This run uses the ASAP7 PDK with modified .lib files. The gates' delay, capacitance and power values were changed, so the results differ from those of the original ASAP7. The other PDK files (.lef, .gds, wire RC) are unchanged.

`src/rtl/cnt_seq_monitor_if.sv`:
```
// Bus between the upstream counter's consumer-side controls and cnt_seq_monitor.
// master drives enable/clear/counter value; slave (the monitor) returns status.
interface cnt_seq_monitor_if #(
    parameter int unsigned WRAP_W = 8,
    parameter int unsigned ERR_W  = 4
);
    logic              en;
    logic              clr;
    logic [2:0]        cnt_in;
    logic              tc_pulse;
    logic              locked;
    logic              seq_err;
    logic [WRAP_W-1:0] wrap_cnt;
    logic [ERR_W-1:0]  err_cnt;
    logic [2:0]        last_cnt;

    modport master (
        output en, clr, cnt_in,
        input  tc_pulse, locked, seq_err, wrap_cnt, err_cnt, last_cnt
    );

    modport slave (
        input  en, clr, cnt_in,
        output tc_pulse, locked, seq_err, wrap_cnt, err_cnt, last_cnt
    );
endinterface

```
`src/rtl/cnt_seq_monitor.sv`:
```
// Checks that a 3-bit counter advances by +1 mod 8 each cycle; reports lock,
// terminal-count pulses, saturating wrap/error counts and a sticky error flag.
module cnt_seq_monitor #(
    parameter int unsigned LOCK_N     = 4,
    parameter int unsigned ALLOW_HOLD = 0,
    parameter int unsigned WRAP_W     = 8,
    parameter int unsigned ERR_W      = 4
) (
    input  logic                     clk,
    input  logic                     rst,
    cnt_seq_monitor_if.slave         bus
);
    localparam int unsigned RUN_W   = 4;
    localparam bit          HOLD_OK = (ALLOW_HOLD != 0);

    typedef enum logic [1:0] {
        S_IDLE   = 2'd0,
        S_ACQ    = 2'd1,
        S_LOCKED = 2'd2
    } state_t;

    state_t            state;
    logic [2:0]        prev;
    logic              prev_valid;
    logic [RUN_W-1:0]  run;
    logic              tc_pulse_q;
    logic              locked_q;
    logic              seq_err_q;
    logic [WRAP_W-1:0] wrap_cnt_q;
    logic [ERR_W-1:0]  err_cnt_q;
    logic [2:0]        last_cnt_q;

    logic              step_c;
    logic              inc_c;
    logic              bad_c;
    logic              wrap_evt_c;
    logic              err_evt_c;
    logic [RUN_W-1:0]  run_nxt_c;

    // Step classification against the previous sample
    always_comb begin
        step_c     = bus.en && prev_valid && (state != S_IDLE);
        inc_c      = (bus.cnt_in == 3'(prev + 3'd1));
        bad_c      = !inc_c && !(HOLD_OK && (bus.cnt_in == prev));
        wrap_evt_c = step_c && inc_c && (prev == 3'd7);
        err_evt_c  = step_c && bad_c && (state == S_LOCKED);
        run_nxt_c  = run + RUN_W'(1);
    end

    always_ff @(posedge clk or negedge rst) begin
        if (!rst) begin
            state      <= S_IDLE;
            prev       <= 3'd0;
            prev_valid <= 1'b0;
            run        <= '0;
            tc_pulse_q <= 1'b0;
            locked_q   <= 1'b0;
            seq_err_q  <= 1'b0;
            wrap_cnt_q <= '0;
            err_cnt_q  <= '0;
            last_cnt_q <= 3'd0;
        end else begin
            tc_pulse_q <= wrap_evt_c;

            if (bus.en) begin
                prev       <= bus.cnt_in;
                last_cnt_q <= bus.cnt_in;
            end

            if (!bus.en) begin
                state      <= S_IDLE;
                prev_valid <= 1'b0;
                locked_q   <= 1'b0;
            end else begin
                unique case (state)
                    S_IDLE: begin
                        prev_valid <= 1'b1;
                        run        <= '0;
                        state      <= S_ACQ;
                    end
                    S_ACQ: begin
                        if (inc_c) begin
                            run <= run_nxt_c;
                            if (run_nxt_c == RUN_W'(LOCK_N)) begin
                                state    <= S_LOCKED;
                                locked_q <= 1'b1;
                            end
                        end else if (bad_c) begin
                            run <= '0;
                        end
                    end
                    S_LOCKED: begin
                        if (bad_c) begin
                            run      <= '0;
                            state    <= S_ACQ;
                            locked_q <= 1'b0;
                        end
                    end
                    default: begin
                        state    <= S_IDLE;
                        locked_q <= 1'b0;
                    end
                endcase
            end

            // Status counters: clear beats a same-edge event
            if (bus.clr) begin
                wrap_cnt_q <= '0;
                err_cnt_q  <= '0;
                seq_err_q  <= 1'b0;
            end else begin
                if (wrap_evt_c && (wrap_cnt_q != '1))
                    wrap_cnt_q <= wrap_cnt_q + WRAP_W'(1);
                if (err_evt_c) begin
                    seq_err_q <= 1'b1;
                    if (err_cnt_q != '1)
                        err_cnt_q <= err_cnt_q + ERR_W'(1);
                end
            end
        end
    end

    assign bus.tc_pulse = tc_pulse_q;
    assign bus.locked   = locked_q;
    assign bus.seq_err  = seq_err_q;
    assign bus.wrap_cnt = wrap_cnt_q;
    assign bus.err_cnt  = err_cnt_q;
    assign bus.last_cnt = last_cnt_q;
endmodule

```
`src/flat_wrapper.sv`:
```
// flat-port wrapper written by rule: the top's interface ports become plain ports
module cnt_seq_monitor_flat 
#(
    parameter int unsigned LOCK_N     = 4,
    parameter int unsigned ALLOW_HOLD = 0,
    parameter int unsigned WRAP_W     = 8,
    parameter int unsigned ERR_W      = 4
)
  (clk, rst, bus_en, bus_clr, bus_cnt_in, bus_tc_pulse, bus_locked, bus_seq_err, bus_wrap_cnt, bus_err_cnt, bus_last_cnt);
  cnt_seq_monitor_if #(.WRAP_W(WRAP_W), .ERR_W(ERR_W)) bus_i ();
  input  logic clk;
  input  logic rst;
  input wire logic [$bits(bus_i.en)-1:0] bus_en;
  input wire logic [$bits(bus_i.clr)-1:0] bus_clr;
  input wire logic [$bits(bus_i.cnt_in)-1:0] bus_cnt_in;
  output wire logic [$bits(bus_i.tc_pulse)-1:0] bus_tc_pulse;
  output wire logic [$bits(bus_i.locked)-1:0] bus_locked;
  output wire logic [$bits(bus_i.seq_err)-1:0] bus_seq_err;
  output wire logic [$bits(bus_i.wrap_cnt)-1:0] bus_wrap_cnt;
  output wire logic [$bits(bus_i.err_cnt)-1:0] bus_err_cnt;
  output wire logic [$bits(bus_i.last_cnt)-1:0] bus_last_cnt;
  assign bus_i.en = bus_en;
  assign bus_i.clr = bus_clr;
  assign bus_i.cnt_in = bus_cnt_in;
  assign bus_tc_pulse = bus_i.tc_pulse;
  assign bus_locked = bus_i.locked;
  assign bus_seq_err = bus_i.seq_err;
  assign bus_wrap_cnt = bus_i.wrap_cnt;
  assign bus_err_cnt = bus_i.err_cnt;
  assign bus_last_cnt = bus_i.last_cnt;
  cnt_seq_monitor #(.LOCK_N(LOCK_N), .ALLOW_HOLD(ALLOW_HOLD), .WRAP_W(WRAP_W), .ERR_W(ERR_W)) u_core (.clk(clk), .rst(rst), .bus(bus_i));
endmodule
```
`config.mk`:
```
export PLATFORM = asap7
export DESIGN_NAME = cnt_seq_monitor_flat
export DESIGN_NICKNAME = d
export VERILOG_FILES = /design/src/rtl/cnt_seq_monitor_if.sv /design/src/rtl/cnt_seq_monitor.sv /design/src/flat_wrapper.sv
export SDC_FILE = /design/constraint.sdc
export NUM_CORES = 1
export LEC_CHECK = 0
export BUFFER_PORTS_ARGS = -buffer_cell BUFx4_ASAP7_75t_R
export CORE_MARGIN = 1.5
export CORE_UTILIZATION = 61
export CORNER = TC
export CTS_CLUSTER_SIZE = 8
export DETAILED_ROUTE_END_ITERATION = 7
export GPL_TIMING_DRIVEN = 0
export PLACE_DENSITY_LB_ADDON = 0.05
export SLEW_MARGIN = 20
export SYNTH_ARGS = -nofsm -noshare
export SYNTH_HDL_FRONTEND = slang
export SYNTH_SLANG_ARGS = --single-unit
export TC_NLDM_LIB_FILES = /design/modified/asap7sc7p5t_AO_RVT_TT_nldm_211120.lib /design/modified/asap7sc7p5t_INVBUF_RVT_TT_nldm_220122.lib /design/modified/asap7sc7p5t_OA_RVT_TT_nldm_211120.lib /design/modified/asap7sc7p5t_SIMPLE_RVT_TT_nldm_211120.lib /design/modified/asap7sc7p5t_SEQ_RVT_TT_nldm_220123.lib
```
`constraint.sdc`:
```
# times in ps, capacitances in fF
create_clock -name clk -period 824 [get_ports clk]
set_clock_uncertainty 10 [all_clocks]
set_input_delay 41.2 -clock clk [delete_from_list [all_inputs] [get_ports clk]]
set_output_delay 41.2 -clock clk [all_outputs]
set_load 3 [all_outputs]
```
`asap7_excerpts/config.mk`:
```
# Excerpt of asap7/config.mk
# The design's config.mk overrides what is set with ?=.
export DONT_USE_CELLS          = *x1p*_ASAP7* *xp*_ASAP7*
export DONT_USE_CELLS          += SDF* ICG*
export IO_PLACER_H             ?= M4
export IO_PLACER_V             ?= M5
export PLACE_DENSITY ?= 0.60
export MIN_ROUTING_LAYER       ?= M2
export MIN_CLK_ROUTING_LAYER   ?= M4
export MAX_ROUTING_LAYER       ?= M7
```
`asap7_excerpts/tech.lef`:
```
# Excerpt of asap7/lef/asap7_tech_1x_201209.lef
LAYER M1
  TYPE ROUTING ;
  DIRECTION VERTICAL ;
  PITCH 0.036 ;
  WIDTH 0.018 ;
END M1
LAYER M2
  TYPE ROUTING ;
  DIRECTION HORIZONTAL ;
  WIDTH 0.018 ;
  PITCH 0.045 0.036 ;
END M2
LAYER M3
  TYPE ROUTING ;
  DIRECTION VERTICAL ;
  PITCH 0.036 ;
  WIDTH 0.018 ;
END M3
LAYER M4
  TYPE ROUTING ;
  DIRECTION HORIZONTAL ;
  PITCH 0.048 ;
  WIDTH 0.024 ;
END M4
LAYER M5
  TYPE ROUTING ;
  DIRECTION VERTICAL ;
  PITCH 0.048 ;
  WIDTH 0.024 ;
END M5
LAYER M6
  TYPE ROUTING ;
  DIRECTION HORIZONTAL ;
  PITCH 0.064 ;
  WIDTH 0.032 ;
END M6
LAYER M7
  TYPE ROUTING ;
  DIRECTION VERTICAL ;
  PITCH 0.064 ;
  WIDTH 0.032 ;
  TYPE ROUTING ;
  DIRECTION VERTICAL ;
END M7
# Excerpt of asap7/lef/asap7sc7p5t_28_R_1x_220121a.lef
SITE asap7sc7p5t
  CLASS CORE ;
  SIZE 0.054 BY 0.270 ;
END asap7sc7p5t
```
`asap7_excerpts/setRC.tcl`:
```
# Excerpt of asap7/setRC.tcl
# kohm/um and fF/um, for estimates until the routed wires are extracted.
set_layer_rc -layer M2 -resistance 4.62311E-02 -capacitance 1.84542E-01
set_layer_rc -layer M3 -resistance 3.63251E-02 -capacitance 1.53955E-01
set_layer_rc -layer M4 -resistance 2.03083E-02 -capacitance 1.89434E-01
set_layer_rc -layer M5 -resistance 1.93005E-02 -capacitance 1.71593E-01
set_layer_rc -layer M6 -resistance 1.18619E-02 -capacitance 1.76146E-01
set_layer_rc -layer M7 -resistance 1.25311E-02 -capacitance 1.47030E-01
set_wire_rc -signal -resistance 3.23151E-02 -capacitance 1.73323E-01
set_wire_rc -clock -resistance 5.13971E-02 -capacitance 1.44549E-01
```
`asap7_excerpts/modified/cells.lib`:
```
/* modified .lib: these are not the original PDK's values */
/* An excerpt, not the whole library; the values are the modified ones that the flow read. Cells:
   for some kinds of gate, the type with the most total area after synthesis of run 1. Some cells of
   the worst setup path after layout of run 1 are included. Delay tables are given for some arcs of
   that path, cut to the rows and columns near its slews and loads. The other tables are samples,
   cut to their first index points. All files have the units and conditions of the first. Other
   cells, attributes and tables are omitted. */
/* /design/modified/asap7sc7p5t_AO_RVT_TT_nldm_211120.lib (modified) */
library (asap7sc7p5t_AO_RVT_TT_nldm_211120) {
  delay_model : table_lookup;
  capacitive_load_unit (1,ff);
  leakage_power_unit : "1pW";
  time_unit : "1ps";
  voltage_unit : "1V";
  nom_voltage : 0.7;
  lu_table_template (delay_template_7x7_x1) {
    variable_1 : input_net_transition;
    variable_2 : total_output_net_capacitance;
  }
  power_lut_template (power_template_7x7_x1) {
    variable_1 : input_transition_time;
    variable_2 : total_output_net_capacitance;
  }
  cell (AO21x1_ASAP7_75t_R) {
    area : 0.08748;
    leakage_power () {
      value : 84.9331;
    }
    pin (Y) {
      direction : output;
      function : "(A1 * A2) + (B)";
      timing () {
        related_pin : "A1";
        timing_sense : positive_unate;
        timing_type : combinational;
        cell_rise (delay_template_7x7_x1) {
          index_1 ("5, 10, 20");
          index_2 ("0.72, 1.44");
          values ( \
            "11.7799, 14.092", \
            "12.5627, 14.8737", \
            "14.0005, 16.3139" \
          );
        }
      }
      internal_power () {
        related_pin : "B";
        when : "(!A1 * !A2)";
        rise_power (power_template_7x7_x1) {
          index_1 ("5, 10, 20");
          index_2 ("0.72, 1.44, 2.88");
          values ( \
            "0.082879, 0.0862033, 0.0889249", \
            "0.0794678, 0.0826043, 0.085426", \
            "0.0761255, 0.078769, 0.0823296" \
          );
        }
      }
    }
    pin (A1) {
      direction : input;
      capacitance : 0.539344;
    }
    pin (A2) {
      direction : input;
      capacitance : 0.552919;
    }
    pin (B) {
      direction : input;
      capacitance : 0.553615;
    }
  }
}
/* /design/modified/asap7sc7p5t_INVBUF_RVT_TT_nldm_220122.lib (modified) */
library (asap7sc7p5t_INVBUF_RVT_TT_nldm_211120) {
  lu_table_template (delay_template_7x7_x1) {
    variable_1 : input_net_transition;
    variable_2 : total_output_net_capacitance;
  }
  power_lut_template (power_template_7x7_x1) {
    variable_1 : input_transition_time;
    variable_2 : total_output_net_capacitance;
  }
  cell (BUFx6f_ASAP7_75t_R) {
    area : 0.1458;
    leakage_power () {
      value : 294.676;
    }
    pin (Y) {
      direction : output;
      function : "A";
      timing () {
        related_pin : "A";
        timing_sense : positive_unate;
        timing_type : combinational;
        cell_fall (delay_template_7x7_x1) {
          index_1 ("5, 10");
          index_2 ("5.76, 11.52");
          values ( \
            "12.8541, 15.5235", \
            "14.1547, 16.8296" \
          );
        }
      }
    }
    pin (A) {
      direction : input;
      capacitance : 1.59982;
    }
  }
  cell (INVx1_ASAP7_75t_R) {
    area : 0.04374;
    leakage_power () {
      value : 30.6953;
    }
    pin (Y) {
      direction : output;
      function : "!A";
      timing () {
        related_pin : "A";
        timing_sense : negative_unate;
        timing_type : combinational;
        cell_rise (delay_template_7x7_x1) {
          index_1 ("5, 10");
          index_2 ("0.72, 1.44");
          values ( \
            "7.39065, 10.5301", \
            "9.30832, 12.429" \
          );
        }
      }
      internal_power () {
        related_pin : "A";
        rise_power (power_template_7x7_x1) {
          index_1 ("5, 10, 20");
          index_2 ("0.72, 1.44, 2.88");
          values ( \
            "0.110634, 0.113529, 0.115484", \
            "0.105776, 0.108507, 0.109343", \
            "0.104072, 0.105798, 0.10923" \
          );
        }
      }
    }
    pin (A) {
      direction : input;
      capacitance : 0.60133;
    }
  }
}
/* /design/modified/asap7sc7p5t_OA_RVT_TT_nldm_211120.lib (modified) */
library (asap7sc7p5t_OA_RVT_TT_nldm_211120) {
  lu_table_template (delay_template_7x7_x1) {
    variable_1 : input_net_transition;
    variable_2 : total_output_net_capacitance;
  }
  cell (OA211x2_ASAP7_75t_R) {
    area : 0.11664;
    leakage_power () {
      value : 133.095;
    }
    pin (Y) {
      direction : output;
      function : "(A1 * B * C) + (A2 * B * C)";
      timing () {
        related_pin : "A1";
        timing_sense : positive_unate;
        timing_type : combinational;
        cell_rise (delay_template_7x7_x1) {
          index_1 ("5, 10, 20");
          index_2 ("1.44, 2.88, 5.76");
          values ( \
            "26.5702, 30.7987, 37.8586", \
            "27.9933, 32.2271, 39.2787", \
            "31.1193, 35.3378, 42.3686" \
          );
        }
      }
    }
    pin (A1) {
      direction : input;
      capacitance : 0.536901;
    }
    pin (A2) {
      direction : input;
      capacitance : 0.568599;
    }
    pin (B) {
      direction : input;
      capacitance : 0.433193;
    }
    pin (C) {
      direction : input;
      capacitance : 0.444899;
    }
  }
}
/* /design/modified/asap7sc7p5t_SIMPLE_RVT_TT_nldm_211120.lib (modified) */
library (asap7sc7p5t_SIMPLE_RVT_TT_nldm_211120) {
  lu_table_template (delay_template_7x7_x1) {
    variable_1 : input_net_transition;
    variable_2 : total_output_net_capacitance;
  }
  cell (AND3x1_ASAP7_75t_R) {
    area : 0.08748;
    leakage_power () {
      value : 58.4408;
    }
    pin (Y) {
      direction : output;
      function : "(A * B * C)";
    }
    pin (A) {
      direction : input;
      capacitance : 0.507189;
    }
    pin (B) {
      direction : input;
      capacitance : 0.475593;
    }
    pin (C) {
      direction : input;
      capacitance : 0.474969;
    }
  }
  cell (AND3x2_ASAP7_75t_R) {
    area : 0.10206;
    pin (Y) {
      direction : output;
      function : "(A * B * C)";
      timing () {
        related_pin : "C";
        timing_sense : positive_unate;
        timing_type : combinational;
        cell_fall (delay_template_7x7_x1) {
          index_1 ("10, 20, 40");
          index_2 ("1.44, 2.88");
          values ( \
            "18.1245, 20.8784", \
            "21.6035, 24.3478", \
            "27.5429, 30.3494" \
          );
        }
      }
    }
    pin (A) {
      direction : input;
      capacitance : 0.507794;
    }
    pin (B) {
      direction : input;
      capacitance : 0.473692;
    }
    pin (C) {
      direction : input;
      capacitance : 0.502338;
    }
  }
  cell (NAND3x1_ASAP7_75t_R) {
    area : 0.16038;
    leakage_power () {
      value : 65.5122;
    }
    pin (Y) {
      direction : output;
      function : "(!A) + (!B) + (!C)";
      timing () {
        related_pin : "C";
        timing_sense : negative_unate;
        timing_type : combinational;
        cell_rise (delay_template_7x7_x1) {
          index_1 ("5, 10, 20");
          index_2 ("0.72, 1.44, 2.88");
          values ( \
            "18.4867, 22.3814, 29.9702", \
            "20.6214, 24.615, 32.2482", \
            "25.3886, 29.2046, 36.9324" \
          );
        }
      }
    }
    pin (A) {
      direction : input;
      capacitance : 1.56523;
    }
    pin (B) {
      direction : input;
      capacitance : 1.525;
    }
    pin (C) {
      direction : input;
      capacitance : 1.46168;
    }
  }
  cell (NOR2x1_ASAP7_75t_R) {
    area : 0.08748;
    leakage_power () {
      value : 70.574;
    }
    pin (Y) {
      direction : output;
      function : "(!A * !B)";
      timing () {
        related_pin : "A";
        timing_sense : negative_unate;
        timing_type : combinational;
        cell_rise (delay_template_7x7_x1) {
          index_1 ("5, 10");
          index_2 ("0.72, 1.44");
          values ( \
            "11.8701, 15.4584", \
            "13.7931, 17.4097" \
          );
        }
      }
    }
    pin (A) {
      direction : input;
      capacitance : 0.961306;
    }
    pin (B) {
      direction : input;
      capacitance : 0.976493;
    }
  }
  cell (OR3x1_ASAP7_75t_R) {
    area : 0.08748;
    leakage_power () {
      value : 63.2234;
    }
    pin (Y) {
      direction : output;
      function : "(A) + (B) + (C)";
      timing () {
        related_pin : "C";
        timing_sense : positive_unate;
        timing_type : combinational;
        cell_fall (delay_template_7x7_x1) {
          index_1 ("10, 20, 40");
          index_2 ("0.72, 1.44, 2.88, 5.76");
          values ( \
            "28.7833, 32.3441, 38.2348, 48.3947", \
            "30.8509, 34.4068, 40.2731, 50.4661", \
            "34.5019, 38.0928, 43.9998, 54.1641" \
          );
        }
      }
    }
    pin (A) {
      direction : input;
      capacitance : 0.715726;
    }
    pin (B) {
      direction : input;
      capacitance : 0.669205;
    }
    pin (C) {
      direction : input;
      capacitance : 0.669551;
    }
  }
  cell (OR4x1_ASAP7_75t_R) {
    area : 0.10206;
    pin (Y) {
      direction : output;
      function : "(A) + (B) + (C) + (D)";
      timing () {
        related_pin : "A";
        timing_sense : positive_unate;
        timing_type : combinational;
        cell_fall (delay_template_7x7_x1) {
          index_1 ("40, 80");
          index_2 ("1.44, 2.88, 5.76");
          values ( \
            "44.2104, 50.678, 61.6222", \
            "52.9695, 59.8719, 71.1416" \
          );
        }
      }
    }
    pin (A) {
      direction : input;
      capacitance : 0.721372;
    }
    pin (B) {
      direction : input;
      capacitance : 0.667745;
    }
    pin (C) {
      direction : input;
      capacitance : 0.66281;
    }
    pin (D) {
      direction : input;
      capacitance : 0.686351;
    }
  }
  cell (TIEHIx1_ASAP7_75t_R) {
    area : 0.04374;
    leakage_power () {
      value : 0.394575;
    }
    pin (H) {
      direction : output;
      function : "1";
    }
  }
  cell (XNOR2x2_ASAP7_75t_R) {
    area : 0.16038;
    leakage_power () {
      value : 201.056;
    }
    pin (Y) {
      direction : output;
      function : "(A * B) + (!A * !B)";
      timing () {
        related_pin : "A";
        timing_sense : positive_unate;
        timing_type : combinational;
        when : "B";
        cell_rise (delay_template_7x7_x1) {
          index_1 ("5, 10");
          index_2 ("1.44, 2.88, 5.76");
          values ( \
            "17.6518, 20.6308, 25.7467", \
            "18.5825, 21.5612, 26.6781" \
          );
        }
      }
    }
    pin (A) {
      direction : input;
      capacitance : 1.0991;
    }
    pin (B) {
      direction : input;
      capacitance : 1.06259;
    }
  }
}
/* /design/modified/asap7sc7p5t_SEQ_RVT_TT_nldm_220123.lib (modified) */
library (asap7sc7p5t_SEQ_RVT_TT_nldm_220123) {
  lu_table_template (delay_template_7x7) {
    variable_1 : input_net_transition;
    variable_2 : total_output_net_capacitance;
  }
  power_lut_template (passive_power_template_7x1) {
    variable_1 : input_transition_time;
  }
  cell (DFFASRHQNx1_ASAP7_75t_R) {
    area : 0.37908;
    leakage_power () {
      value : 259.7;
    }
    pin (QN) {
      direction : output;
      function : "IQN";
      timing () {
        related_pin : "CLK";
        timing_sense : non_unate;
        timing_type : rising_edge;
        cell_fall (delay_template_7x7) {
          index_1 ("20, 40");
          index_2 ("2.88, 5.76");
          values ( \
            "93.9981, 111.459", \
            "101.366, 118.832" \
          );
        }
      }
    }
    pin (CLK) {
      direction : input;
      capacitance : 0.536963;
      internal_power () {
        when : "(!D * !RESETN * !SETN * !QN)";
        rise_power (passive_power_template_7x1) {
          index_1 ("5, 10, 20");
          values ( \
            "0.19759, 0.19544, 0.191829" \
          );
        }
      }
    }
    pin (D) {
      direction : input;
      capacitance : 0.651548;
    }
    pin (RESETN) {
      direction : input;
      capacitance : 0.858156;
    }
    pin (SETN) {
      direction : input;
      capacitance : 1.25216;
    }
    ff (IQN,IQNN) {
      clear : "!SETN";
      clocked_on : "CLK";
      next_state : "!D";
      preset : "!RESETN";
    }
  }
}
```
(results with the modified .lib)
---- The excerpt's cells in the synthesized netlist of run 1 ----
instances and area
  library cell      number  area (µm²)
  DFFASRHQNx1       25      9.477
  AO21x1            17      1.487
  INVx1             27      1.181
  AND3x1            9       0.787
  OR3x1             9       0.787
  OR4x1             6       0.612
  OA211x2           5       0.583
  NAND3x1           3       0.481
  AND3x2            4       0.408
  XNOR2x2           2       0.321
  NOR2x1            3       0.262
  BUFx6f            1       0.146
  TIEHIx1           1       0.044
  other types (16)  37      3.747
  total             149     20.325

---- Worst setup path after layout of run 1, arc by arc ----
With extracted wires. A load is pins plus wire; the timer also models wire resistance, so a delay can differ from the table's value at that load.
start of the path
  path type ............................... register to register
  launch clock arrival .................... 37.8 ps
arcs
  library cell  arc        edges         wire delay to the input (ps)  input transition (ps)  output load (fF)  cell delay (ps)  output arrival (ps)
  DFFASRHQNx1   CLK -> QN  rise -> fall  0.0                           35.4                   4.53              109.6            147.3
  OR4x1         A -> Y     fall -> fall  0.2                           66.4                   3.41              58.6             206.2
  OR3x1         C -> Y     fall -> fall  0.3                           34.0                   3.44              44.7             251.2
  OR3x1         C -> Y     fall -> fall  0.4                           31.8                   0.67              32.8             284.3
  AND3x2        C -> Y     fall -> fall  0.1                           12.9                   1.64              19.5             303.8
  BUFx6f        A -> Y     fall -> fall  0.1                           9.1                    7.50              14.4             318.4
  NAND3x1       C -> Y     fall -> rise  0.3                           10.0                   0.93              21.8             340.5
  AND3x2        B -> Y     rise -> rise  0.1                           27.7                   0.73              28.8             369.4
at the end point
  data arrival time ....................... 369.5 ps
  required time ........................... 835.9 ps
  slack ................................... 466.4 ps

(results with the modified .lib)
==> run metrics, run 1 <==
status=finished, final reports clean; Post-Synthesis Cells=around 150; # hold bufs at CTS=4; CTS-repair resized insts=0; layout cell share with drive strength beyond 1=31.55%; total die area=roughly 77 um2; initial core utilization=65.76%; ranking of synthesized cells by area=DFFASRHQNx1 (47%), AO21x1 (7.3%), INVx1 (5.8%); Antenna Nets Post-Route=0; Netlist cell types=29; Pwr Density=1994 mW/mm2; endpoints failing hold=0; Crit path arrival time=between 300 and 400 ps; Core Area=between 30 and 40 um2; Layout area overhead=26.32%; via count=between 1,500 and 2,000; clock-pin slew of the registers on the worst-case setup and hold paths=between 30 and 40 ps; internal power=approximately 28 uW; sequential cell area=9.477 um2; DRC violation total after the first TritonRoute iteration=39; cell family with most CP delay=simple AND/OR/NAND/NOR gates; peak supply drop=1.751 mV; Rel. slew slack=roughly 71%; CTS tree=built; Crit path required time=836 ps; via/cell ratio=roughly 6.3; Tot GR Track Use=6.040%; cells along the critical path=OR4x1, OR3x1, OR3x1, AND3x2, BUFx6f, NAND3x1, AND3x2; part of the cycle the worst path needs=43.39%; post-synthesis sequential area ratio=46.63%; FF-to-FF End=u_core.bus.wrap_cnt[1]$_DFFE_PN0P_; Clk Latency, worst-skew pair=between 30 and 40 ps; Critical Path Source Type=flop; Avg Synthesized Cell Area=0.1364 um2; Sequential Power Share=between 30% and 40%; Reg2Reg Setup Slack=466 ps; DR pass1 iterations=2; HPWL Detailed=288.3 um; antenna cell count=0; Clock Sinks=25; R2R cell count=7; Layout Nets=~210; die span in x=roughly 9 um; Critical Path Slowest Stage Cell=DFFASRHQNx1; crit path max fanout=7; largest net degree at the start of global routing=26; DRC=0; Critical Path End Type=flop; r2r startpoint=u_core.bus.wrap_cnt[0]$_DFFE_PN0P_; biggest area consumer among synthesized cells=DFFASRHQNx1; wl on M2=127 um; Post-Route WL=approximately 380 um; H-tree levels=1; sw power=23.19 uW; Buf+Inv Stages, Crit Path=1; CTS Root Cell=BUFx2; MaxCap Viol Count=0; Site Rows=20; #FFs+latches synth=25; Hold WS=3.285 ps; footprint of the multi-input gates=between 9 and 10 um2; grt ovf=0; final setup TNS=0 ps; CP peak stage delay=between 100 and 150 ps; asr flop ratio synth=100.0%; P_leak=14.27 nW; RSZ-0062 raised after global routing=false; die span in y=around 8.8 um; number of post-CTS setup repair buffers=0; RD Place Congestion=between 0.5 and 0.6; Synthesis Warnings=1; M4 Routed Length=between 30 and 40 um; fin crit period=roughly 360 ps; global-route wire length before repair=a little over 600 um; routed len/inst=between 1.5 and 2 um; Achievable Freq=2.797 GHz; Inserted Clock Buffers=3; most frequent cell after synthesis=INVx1; commonest cells in the netlist=INVx1 (27), DFFASRHQNx1 (25), AO21x1 (17); WL M3=roughly 200 um; area fraction of the dominant cell type after synthesis=46.63%; Worst Setup SP=u_core.bus.wrap_cnt[0]$_DFFE_PN0P_; Mapped Area=between 20 and 25 um2; maximum clock path buffer count=2; Hold Crit Class=primary input to async pin; sw frac=a little under half; Fillers=roughly 140; dominant synthesized flop cell=DFFASRHQNx1; combinational group share of total power=about a quarter; Least-Margin Pin Slew=roughly 90 ps; Setup-failing EPs final=0; number of global-route vias before repair=1,405; input/output buffers=24; IO Pins=25; clock network power share=between 30% and 40%; Slew Viols, Final=0; critical path class=flop to flop
## layer usage
metal	part of all wire, %	GRT usage (%)	up-vias
M1	-	-	591
M2	34	12.73	825
M3	53	12.70	109
M4	9.1	1.649	21
M5	3.7	2.296	0
M6	0	0	0
M7	0	0	-
## cell families (layout without fill, tap and decap cells)
group | after synthesis | in the layout | share of synthesized area (%)
simple gates | 55 | 55 | 26.61
compound gates | 33 | 33 | 16.43
buf+inv | 32 | 65 | 7.747
flops | 25 | 25 | 46.63
xor+xnor | 3 | 3 | 2.367
other cells | 1 | 25 | 0.2152
## worst max path at each step
stage / endpoint / slack [ps] / cells after the start
after floorplan: u_core.bus.wrap_cnt[2]$_DFFE_PN0P_ / 486 / 7
after global placement: u_core.bus.wrap_cnt[2]$_DFFE_PN0P_ / 475 / 7
after detailed placement: u_core.bus.wrap_cnt[1]$_DFFE_PN0P_ / 472 / 7
after CTS: u_core.bus.wrap_cnt[1]$_DFFE_PN0P_ / 469 / 7
after global routing: u_core.bus.wrap_cnt[1]$_DFFE_PN0P_ / 458 / 7
final: u_core.bus.wrap_cnt[1]$_DFFE_PN0P_ / 466 / 7
## state kept, by name (all words and copies together), names as in the netlist
| name | flops |
|---|---|
| u_core.run | 4 |
| u_core.state | 2 |
| u_core.bus.seq_err | 1 |
| u_core.prev | 3 |
| u_core.bus.locked | 1 |
| u_core.bus.wrap_cnt | 8 |
| u_core.bus.err_cnt | 4 |
| u_core.prev_valid | 1 |
| u_core.bus.tc_pulse | 1 |
## worst reg2reg max path, stage by stage, from the launching register on
cell	delay (ps)
DFFASRHQNx1	110
OR4x1	59
OR3x1	45
OR3x1	33
AND3x2	20
BUFx6f	15
NAND3x1	22
AND3x2	29
## stage by stage
stage | area [um2] | worst slack (ps) | power (mW) | utilization [%] | instances
6_report | 25.68 | 466.4 | 0.05120 | 83.07 | 246
5_1_grt | 25.68 | 458.5 | 0.05286 | 83.07 | 246
4_1_cts | 25.60 | 468.6 | 0.05090 | 82.83 | 245
3_5_place_dp | 24.99 | 472.4 | 0.03398 | 80.85 | 237
3_3_place_gp | 24.99 | 475.3 | 0.03362 | 80.85 | 237
2_1_floorplan | 21.37 | 485.7 | 0.03031 | - | 173
## cell usage in the layout (no fill, tap or decap)
| master | Yosys | layout |
|---|---|---|
| NAND2x2 | 1 | 1 |
| BUFx4 | 0 | 24 |
| AND3x1 | 9 | 9 |
| INVx5 | 0 | 1 |
| OR2x2 | 1 | 1 |
| NAND2x1 | 5 | 5 |
| AO21x1 | 17 | 17 |
| BUFx6f | 1 | 1 |
| OR3x1 | 9 | 9 |
| OR4x1 | 6 | 6 |
| BUFx2 | 1 | 9 |
| XOR2x2 | 1 | 1 |
| OAI21x1 | 3 | 3 |
| AND5x1 | 1 | 1 |
| NAND3x1 | 3 | 3 |
| AOI21x1 | 4 | 4 |
| AND3x2 | 4 | 4 |
| INVx1 | 27 | 27 |
| NOR2x1 | 3 | 3 |
| DFFASRHQNx1 | 25 | 25 |
| AND2x4 | 1 | 1 |
| OA21x2 | 3 | 3 |
| AND4x1 | 2 | 2 |
| AO221x1 | 1 | 1 |
| TIEHIx1 | 1 | 25 |
| INVx2 | 3 | 3 |
| OA211x2 | 5 | 5 |
| AND2x2 | 8 | 8 |
| AND4x2 | 1 | 1 |
| XNOR2x2 | 2 | 2 |
| OR5x1 | 1 | 1 |
## layout make-up
class	instances	share of cell area, %
sequential	25	36.91
multi-input combinational	91	35.95
timing repair buffer	29	10.96
inverter	30	5.281
tap	40	4.543
tie	25	4.259
clock buffer	3	0.8518
buffer	2	0.8518
clock inverter	1	0.3975
## power groups by stage
stage / sequential [mW] / clock, mW / combinational (mW)
2_1_floorplan: 0.0206 / 0 / 0.00974
3_3_place_gp: 0.0208 / 0 / 0.0128
3_5_place_dp: 0.0209 / 0 / 0.0131
4_1_cts: 0.0203 / 0.0171 / 0.0135
5_1_grt: 0.0205 / 0.0183 / 0.0141
6_report: 0.0203 / 0.0172 / 0.0137
No activity file was read; power rests on OpenSTA's default activity.
==> inputs of run 2 (changes only) <==
--- a/config.mk
+++ b/config.mk
@@ -7,7 +7,7 @@
 export LEC_CHECK = 0
 export BUFFER_PORTS_ARGS = -buffer_cell BUFx4_ASAP7_75t_R
 export CORE_MARGIN = 1.5
-export CORE_UTILIZATION = 61
+export CORE_UTILIZATION = 51
 export CORNER = TC
 export CTS_CLUSTER_SIZE = 8
 export DETAILED_ROUTE_END_ITERATION = 7
==> constraint.sdc (replaced) <==
# times in ps, capacitances in fF
create_clock -name clk -period 318 [get_ports clk]
set_clock_uncertainty 10 [all_clocks]
set_input_delay 15.9 -clock clk [delete_from_list [all_inputs] [get_ports clk]]
set_output_delay 15.9 -clock clk [all_outputs]
set_load 3 [all_outputs]
(results with the modified .lib)
==> run 2 against run 1 <==
The flow now finishes with violations (negative setup slack). Die area is 13% higher. Clock power grew to 3.1 times the previous value. Combinational power grew to 3.1 times the previous value. Worst hold slack better by 1.3 ps. Sequential share of layout area down 3.0 points. Routed wire length rose by 15%.
==> run metrics, run 2 (synthesis results as in run 1) <==
total die area=roughly 87 um2; DRC violation total after the first TritonRoute iteration=32; FF-to-FF End=u_core.bus.wrap_cnt[3]$_DFFE_PN0P_; fin crit period=around 320 ps; most common cell after layout, fill and taps aside=INVx1; Rel. slew slack=72.67%; layout cell share with drive strength beyond 1=around two fifths; CTS Root Cell=BUFx2; placed cell count=roughly 240; Antenna Nets Post-Route=0; number of global-route vias before repair=between 1,500 and 2,000; input/output buffers=24; DRC=0; Setup-failing EPs final=3; R2R cell count=7; MaxCap Viol Count=0; Critical Path End Type=flop; P_leak=approximately 17 nW; part of the cycle the worst path needs=101.7%; Layout Nets=239; Slew Viols, Final=0; Reg2Reg Setup Slack=-5 ps; status=finished with violations; Crit path arrival time=about 330 ps; most frequent cells in the layout=INVx1 (26), DFFASRHQNx1 (25), TIEHIx1 (25); global-route wire length before repair=~700 um; via/cell ratio=a little over 6; die span in y=slightly above 9 um; critical path class=flop to flop; grt ovf=0; peak supply drop=2.340 mV; RD Place Congestion=between 0.4 and 0.5; maximum clock path buffer count=2; Inserted Clock Buffers=3; via count=around 1,700; Post-Route WL=433 um; routed len/inst=1.575 um; Hold Crit Class=primary input to async pin; failing checks=negative setup slack; RSZ-0062 raised after global routing=true; final setup TNS=-9.512 ps; Place WS=-32.76 ps; Critical Path Source Type=flop; Worst Setup SP=u_core.bus.wrap_cnt[2]$_DFFE_PN0P_; antenna cell count=0; M4 Routed Length=between 30 and 40 um; Hold WS=between 4 and 5 ps; Clk Latency, worst-skew pair=between 30 and 40 ps; Core Area=about 37 um2; Site Rows=22; final setup margin=-5.339 ps; r2r startpoint=u_core.bus.wrap_cnt[2]$_DFFE_PN0P_; Crit path required time=between 300 and 400 ps; Top Layer Used=M5; Least-Margin Pin Slew=just under 90 ps; Largest register FFs=8; Pwr Density=5265 mW/mm2; H-tree levels=1; DR pass1 iterations=2; Finished Layout Cells=275; endpoints failing hold=0; largest net degree at the start of global routing=26; crit path max fanout=7; wl on M2=roughly 150 um; clock-pin slew of the registers on the worst-case setup and hold paths=between 30 and 40 ps; Layout area overhead=37.37%; HPWL Detailed=~300 um; WL M3=233 um; CTS tree=built; initial core utilization=between 50% and 60%; Clock Sinks=25; IO Pins=25; Tot GR Track Use=6.070%; Achievable Freq=between 3 and 4 GHz; die span in x=~9.3 um; Design Power=approximately 150 uW
run 2: worst max-delay path by stage:
stage	endpoint	slack, ps	cells after the start
finish	u_core.bus.wrap_cnt[3]$_DFFE_PN0P_	-5	7
global route	u_core.bus.wrap_cnt[3]$_DFFE_PN0P_	-9	7
floorplan	u_core.bus.wrap_cnt[1]$_DFFE_PN0P_	-16	7
detailed placement	u_core.bus.wrap_cnt[3]$_DFFE_PN0P_	-33	7
global placement	u_core.bus.wrap_cnt[3]$_DFFE_PN0P_	-25	7
CTS	u_core.bus.wrap_cnt[3]$_DFFE_PN0P_	-7	7
run 2: layout make-up:
type	count	area, um2
inverter	30	1.371
multi-input combinational	91	9.244
timing repair buffer	54	4.797
buffer	2	0.2333
tie	25	1.094
clock buffer	4	0.4228
sequential	25	9.477
tap	44	1.283
fill	187	9.287
run 2: repair_timing:
action	in CTS	in global routing
hold buffers	17	2
gates resized for setup	1	2
setup buffers	7	4
pin swaps	2	4
endpoints found under the hold margin	34	2
endpoints found under the setup margin	8	7
run 2: through the flow:
stage	util [%]	instance area (um2)
3_3_place_gp	67.48	25.11
3_5_place_dp	67.48	25.11
5_1_grt	75.04	27.92
2_1_floorplan	-	21.37
6_report	75.04	27.92
4_1_cts	73.63	27.40
run 2: worst max-delay path: stages (launching register included):
cell and delay, ps:
DFFASRHQNx1 91, OR4x1 54, OR3x1 38, OR3x1 31, AND3x2 18, BUFx6f 15, NAND3x1 19, AND3x2 29
run 2: per-layer routing:
layer | GRT usage, % | up-vias
M1 | - | 641
M2 | 12.60 | 901
M3 | 13.10 | 104
M4 | 1.677 | 18
M5 | 2.026 | 0
M6 | 0 | 0
M7 | 0 | -
run 2: report_power, final:
group          switching [mW]  internal, mW  total [mW]
sequential            0.00582        0.0461      0.0519
clock                  0.0324        0.0207      0.0531
combinational          0.0225        0.0195      0.0420
==> inputs of run 3 (changes only) <==
--- a/config.mk
+++ b/config.mk
@@ -11,8 +11,8 @@
 export CORNER = TC
 export CTS_CLUSTER_SIZE = 8
 export DETAILED_ROUTE_END_ITERATION = 7
-export GPL_TIMING_DRIVEN = 0
 export PLACE_DENSITY_LB_ADDON = 0.05
+export RECOVER_POWER = 25
 export SLEW_MARGIN = 20
 export SYNTH_ARGS = -nofsm -noshare
 export SYNTH_HDL_FRONTEND = slang
(results with the modified .lib)
==> run 3 against run 2 <==
The run still ends with negative setup slack unresolved. Largest power group unchanged. Register-to-register slack better by 5 ps. Die area stayed put. Critical endpoint is now u_core.bus.wrap_cnt[1]$_DFFE_PN0P_. Critical path type unchanged. Clock power hardly changed. Core utilization is 0.31 points higher. Via count is 2.0% higher.
==> run metrics, run 3 (synthesis results as in run 1) <==
status=finished with violations; failing checks=negative setup slack; most frequent cells in the layout=INVx1 (27), DFFASRHQNx1 (25), TIEHIx1 (25); CTS Root Cell=BUFx2; Critical Path End Type=flop; Achievable Freq=about 3.1 GHz; Layout Utilization=between 70% and 80%; fin crit period=approximately 320 ps; IO Pins=25; fin area=28.04 um2; largest net degree at the start of global routing=26; layout cell share with drive strength beyond 1=39.66%; Setup-failing EPs final=1; dpl cell area=between 20 and 30 um2; Antenna Nets Post-Route=0; Critical Path Slowest Stage Cell=DFFASRHQNx1; Largest register FFs=8; endpoints failing hold=0; RD Place Congestion=slightly below 0.5; CTS tree=built; global-route wire length before repair=around 700 um; Layout Nets=240; number of global-route vias before repair=between 1,500 and 2,000; clock-pin slew of the registers on the worst-case setup and hold paths=35 ps; die span in x=approximately 9.3 um; Crit path arrival time=around 330 ps; HPWL Detailed=roughly 300 um; Critical Path Source Type=flop; cells along the critical path=OR4x1, OR3x1, OR3x1, AND3x4, NAND3x1, AND3x2; RSZ-0062 raised after global routing=true; Slew Viols, Final=0; DR pass1 iterations=2; routed len/inst=1.486 um; input/output buffers=24; Clock Sinks=25; Post-Route WL=approximately 410 um; antenna cell count=0; Design Power=between 100 and 150 uW; most common cell after layout, fill and taps aside=INVx1; initial core utilization=between 50% and 60%; total die area=around 87 um2; peak supply drop=2.396 mV; CP peak stage delay=between 90 and 100 ps; Pwr Density=5188 mW/mm2; part of the cycle the worst path needs=100.1%; maximum clock path buffer count=2; critical path class=flop to flop; Site Rows=22; final setup margin=-0.3915 ps; Hold Crit Class=primary input to async pin; grt ovf=0; Fillers=approximately 190; Crit path required time=about 330 ps; Least-Margin Pin Slew=slightly above 90 ps; Core Area=~37 um2; Inserted Clock Buffers=3; H-tree levels=1; Rel. slew slack=between 70% and 80%; Top cell by count, worst path=OR3x1; Clk Latency, worst-skew pair=between 30 and 40 ps; Hold WS=around 4.3 ps; crit path max fanout=7; via/cell ratio=between 6 and 7; MaxCap Viol Count=0; sequential cell area=approximately 9.5 um2; die span in y=slightly above 9 um; Tot GR Track Use=around 5.9%; footprint of the multi-input gates=9.346 um2; DRC=0; P_leak=~17 nW; DRC violation total after the first TritonRoute iteration=21; via count=~1,700; Layout area overhead=37.94%
[run 3: worst paths after layout]
kind,slack [ps],to,startpoint,cells after the start
setup / recovery,-0.4,u_core.bus.wrap_cnt[1]$_DFFE_PN0P_,u_core.bus.wrap_cnt[0]$_DFFE_PN0P_,6
hold / removal,4,u_core.prev[2]$_DFFE_PN0P_,rst,5
setup reg to reg,-0.4,u_core.bus.wrap_cnt[1]$_DFFE_PN0P_,u_core.bus.wrap_cnt[0]$_DFFE_PN0P_,6
hold reg to reg,55,u_core.bus.seq_err$_DFFE_PN0P_,u_core.bus.seq_err$_DFFE_PN0P_,1
min in group clk,9,u_core.bus.err_cnt[3]$_DFFE_PN0P_,bus_clr,6
max in group asynchronous,261,u_core.bus.err_cnt[1]$_DFFE_PN0P_,rst,5
[run 3: power by group]
group          internal [mW]  switching, mW
clock                 0.0207         0.0325
sequential            0.0461        0.00581
combinational         0.0185         0.0219
total                 0.0853         0.0601
[run 3: what timing repair did]
action,CTS,global route
gates resized for setup,1,1
setup buffers,0,4
hold buffers,19,0
pin swaps,1,2
endpoints found under the setup margin,2,5
endpoints found under the hold margin,34,0
[run 3: layout make-up]
type / instances / share of cell area (%)
multi-input combinational: 91 / 33.33
tie: 25 / 3.900
tap: 44 / 4.576
timing repair buffer: 57 / 18.04
clock buffer: 4 / 1.508
sequential: 25 / 33.80
inverter: 30 / 4.836
[run 3: worst max-delay path, delay by kind of cell, from the launching register on]
kind          cells  cell delay, ps
simple gates      6             196
flops             1              92
[run 3: per-stage QoR]
| step | std cells | worst slack, ps | setup TNS, ps |
|---|---|---|---|
| finish | 276 | -0.3915 | -0.3915 |
| global route | 276 | -5.973 | -14.09 |
| CTS | 272 | 0.6127 | 0 |
| detailed placement | 249 | 4.602 | 0 |
| global placement | 249 | 9.434 | 0 |
| floorplan | 173 | -16.20 | -54.42 |
[run 3: per-layer routing]
metal	routed length, um	vias up	track usage [%]
M1	-	643	-
M2	141	918	12.20
M3	216	118	12.85
M4	37	19	1.537
M5	15	0	1.833
M6	0	0	0
M7	0	-	0
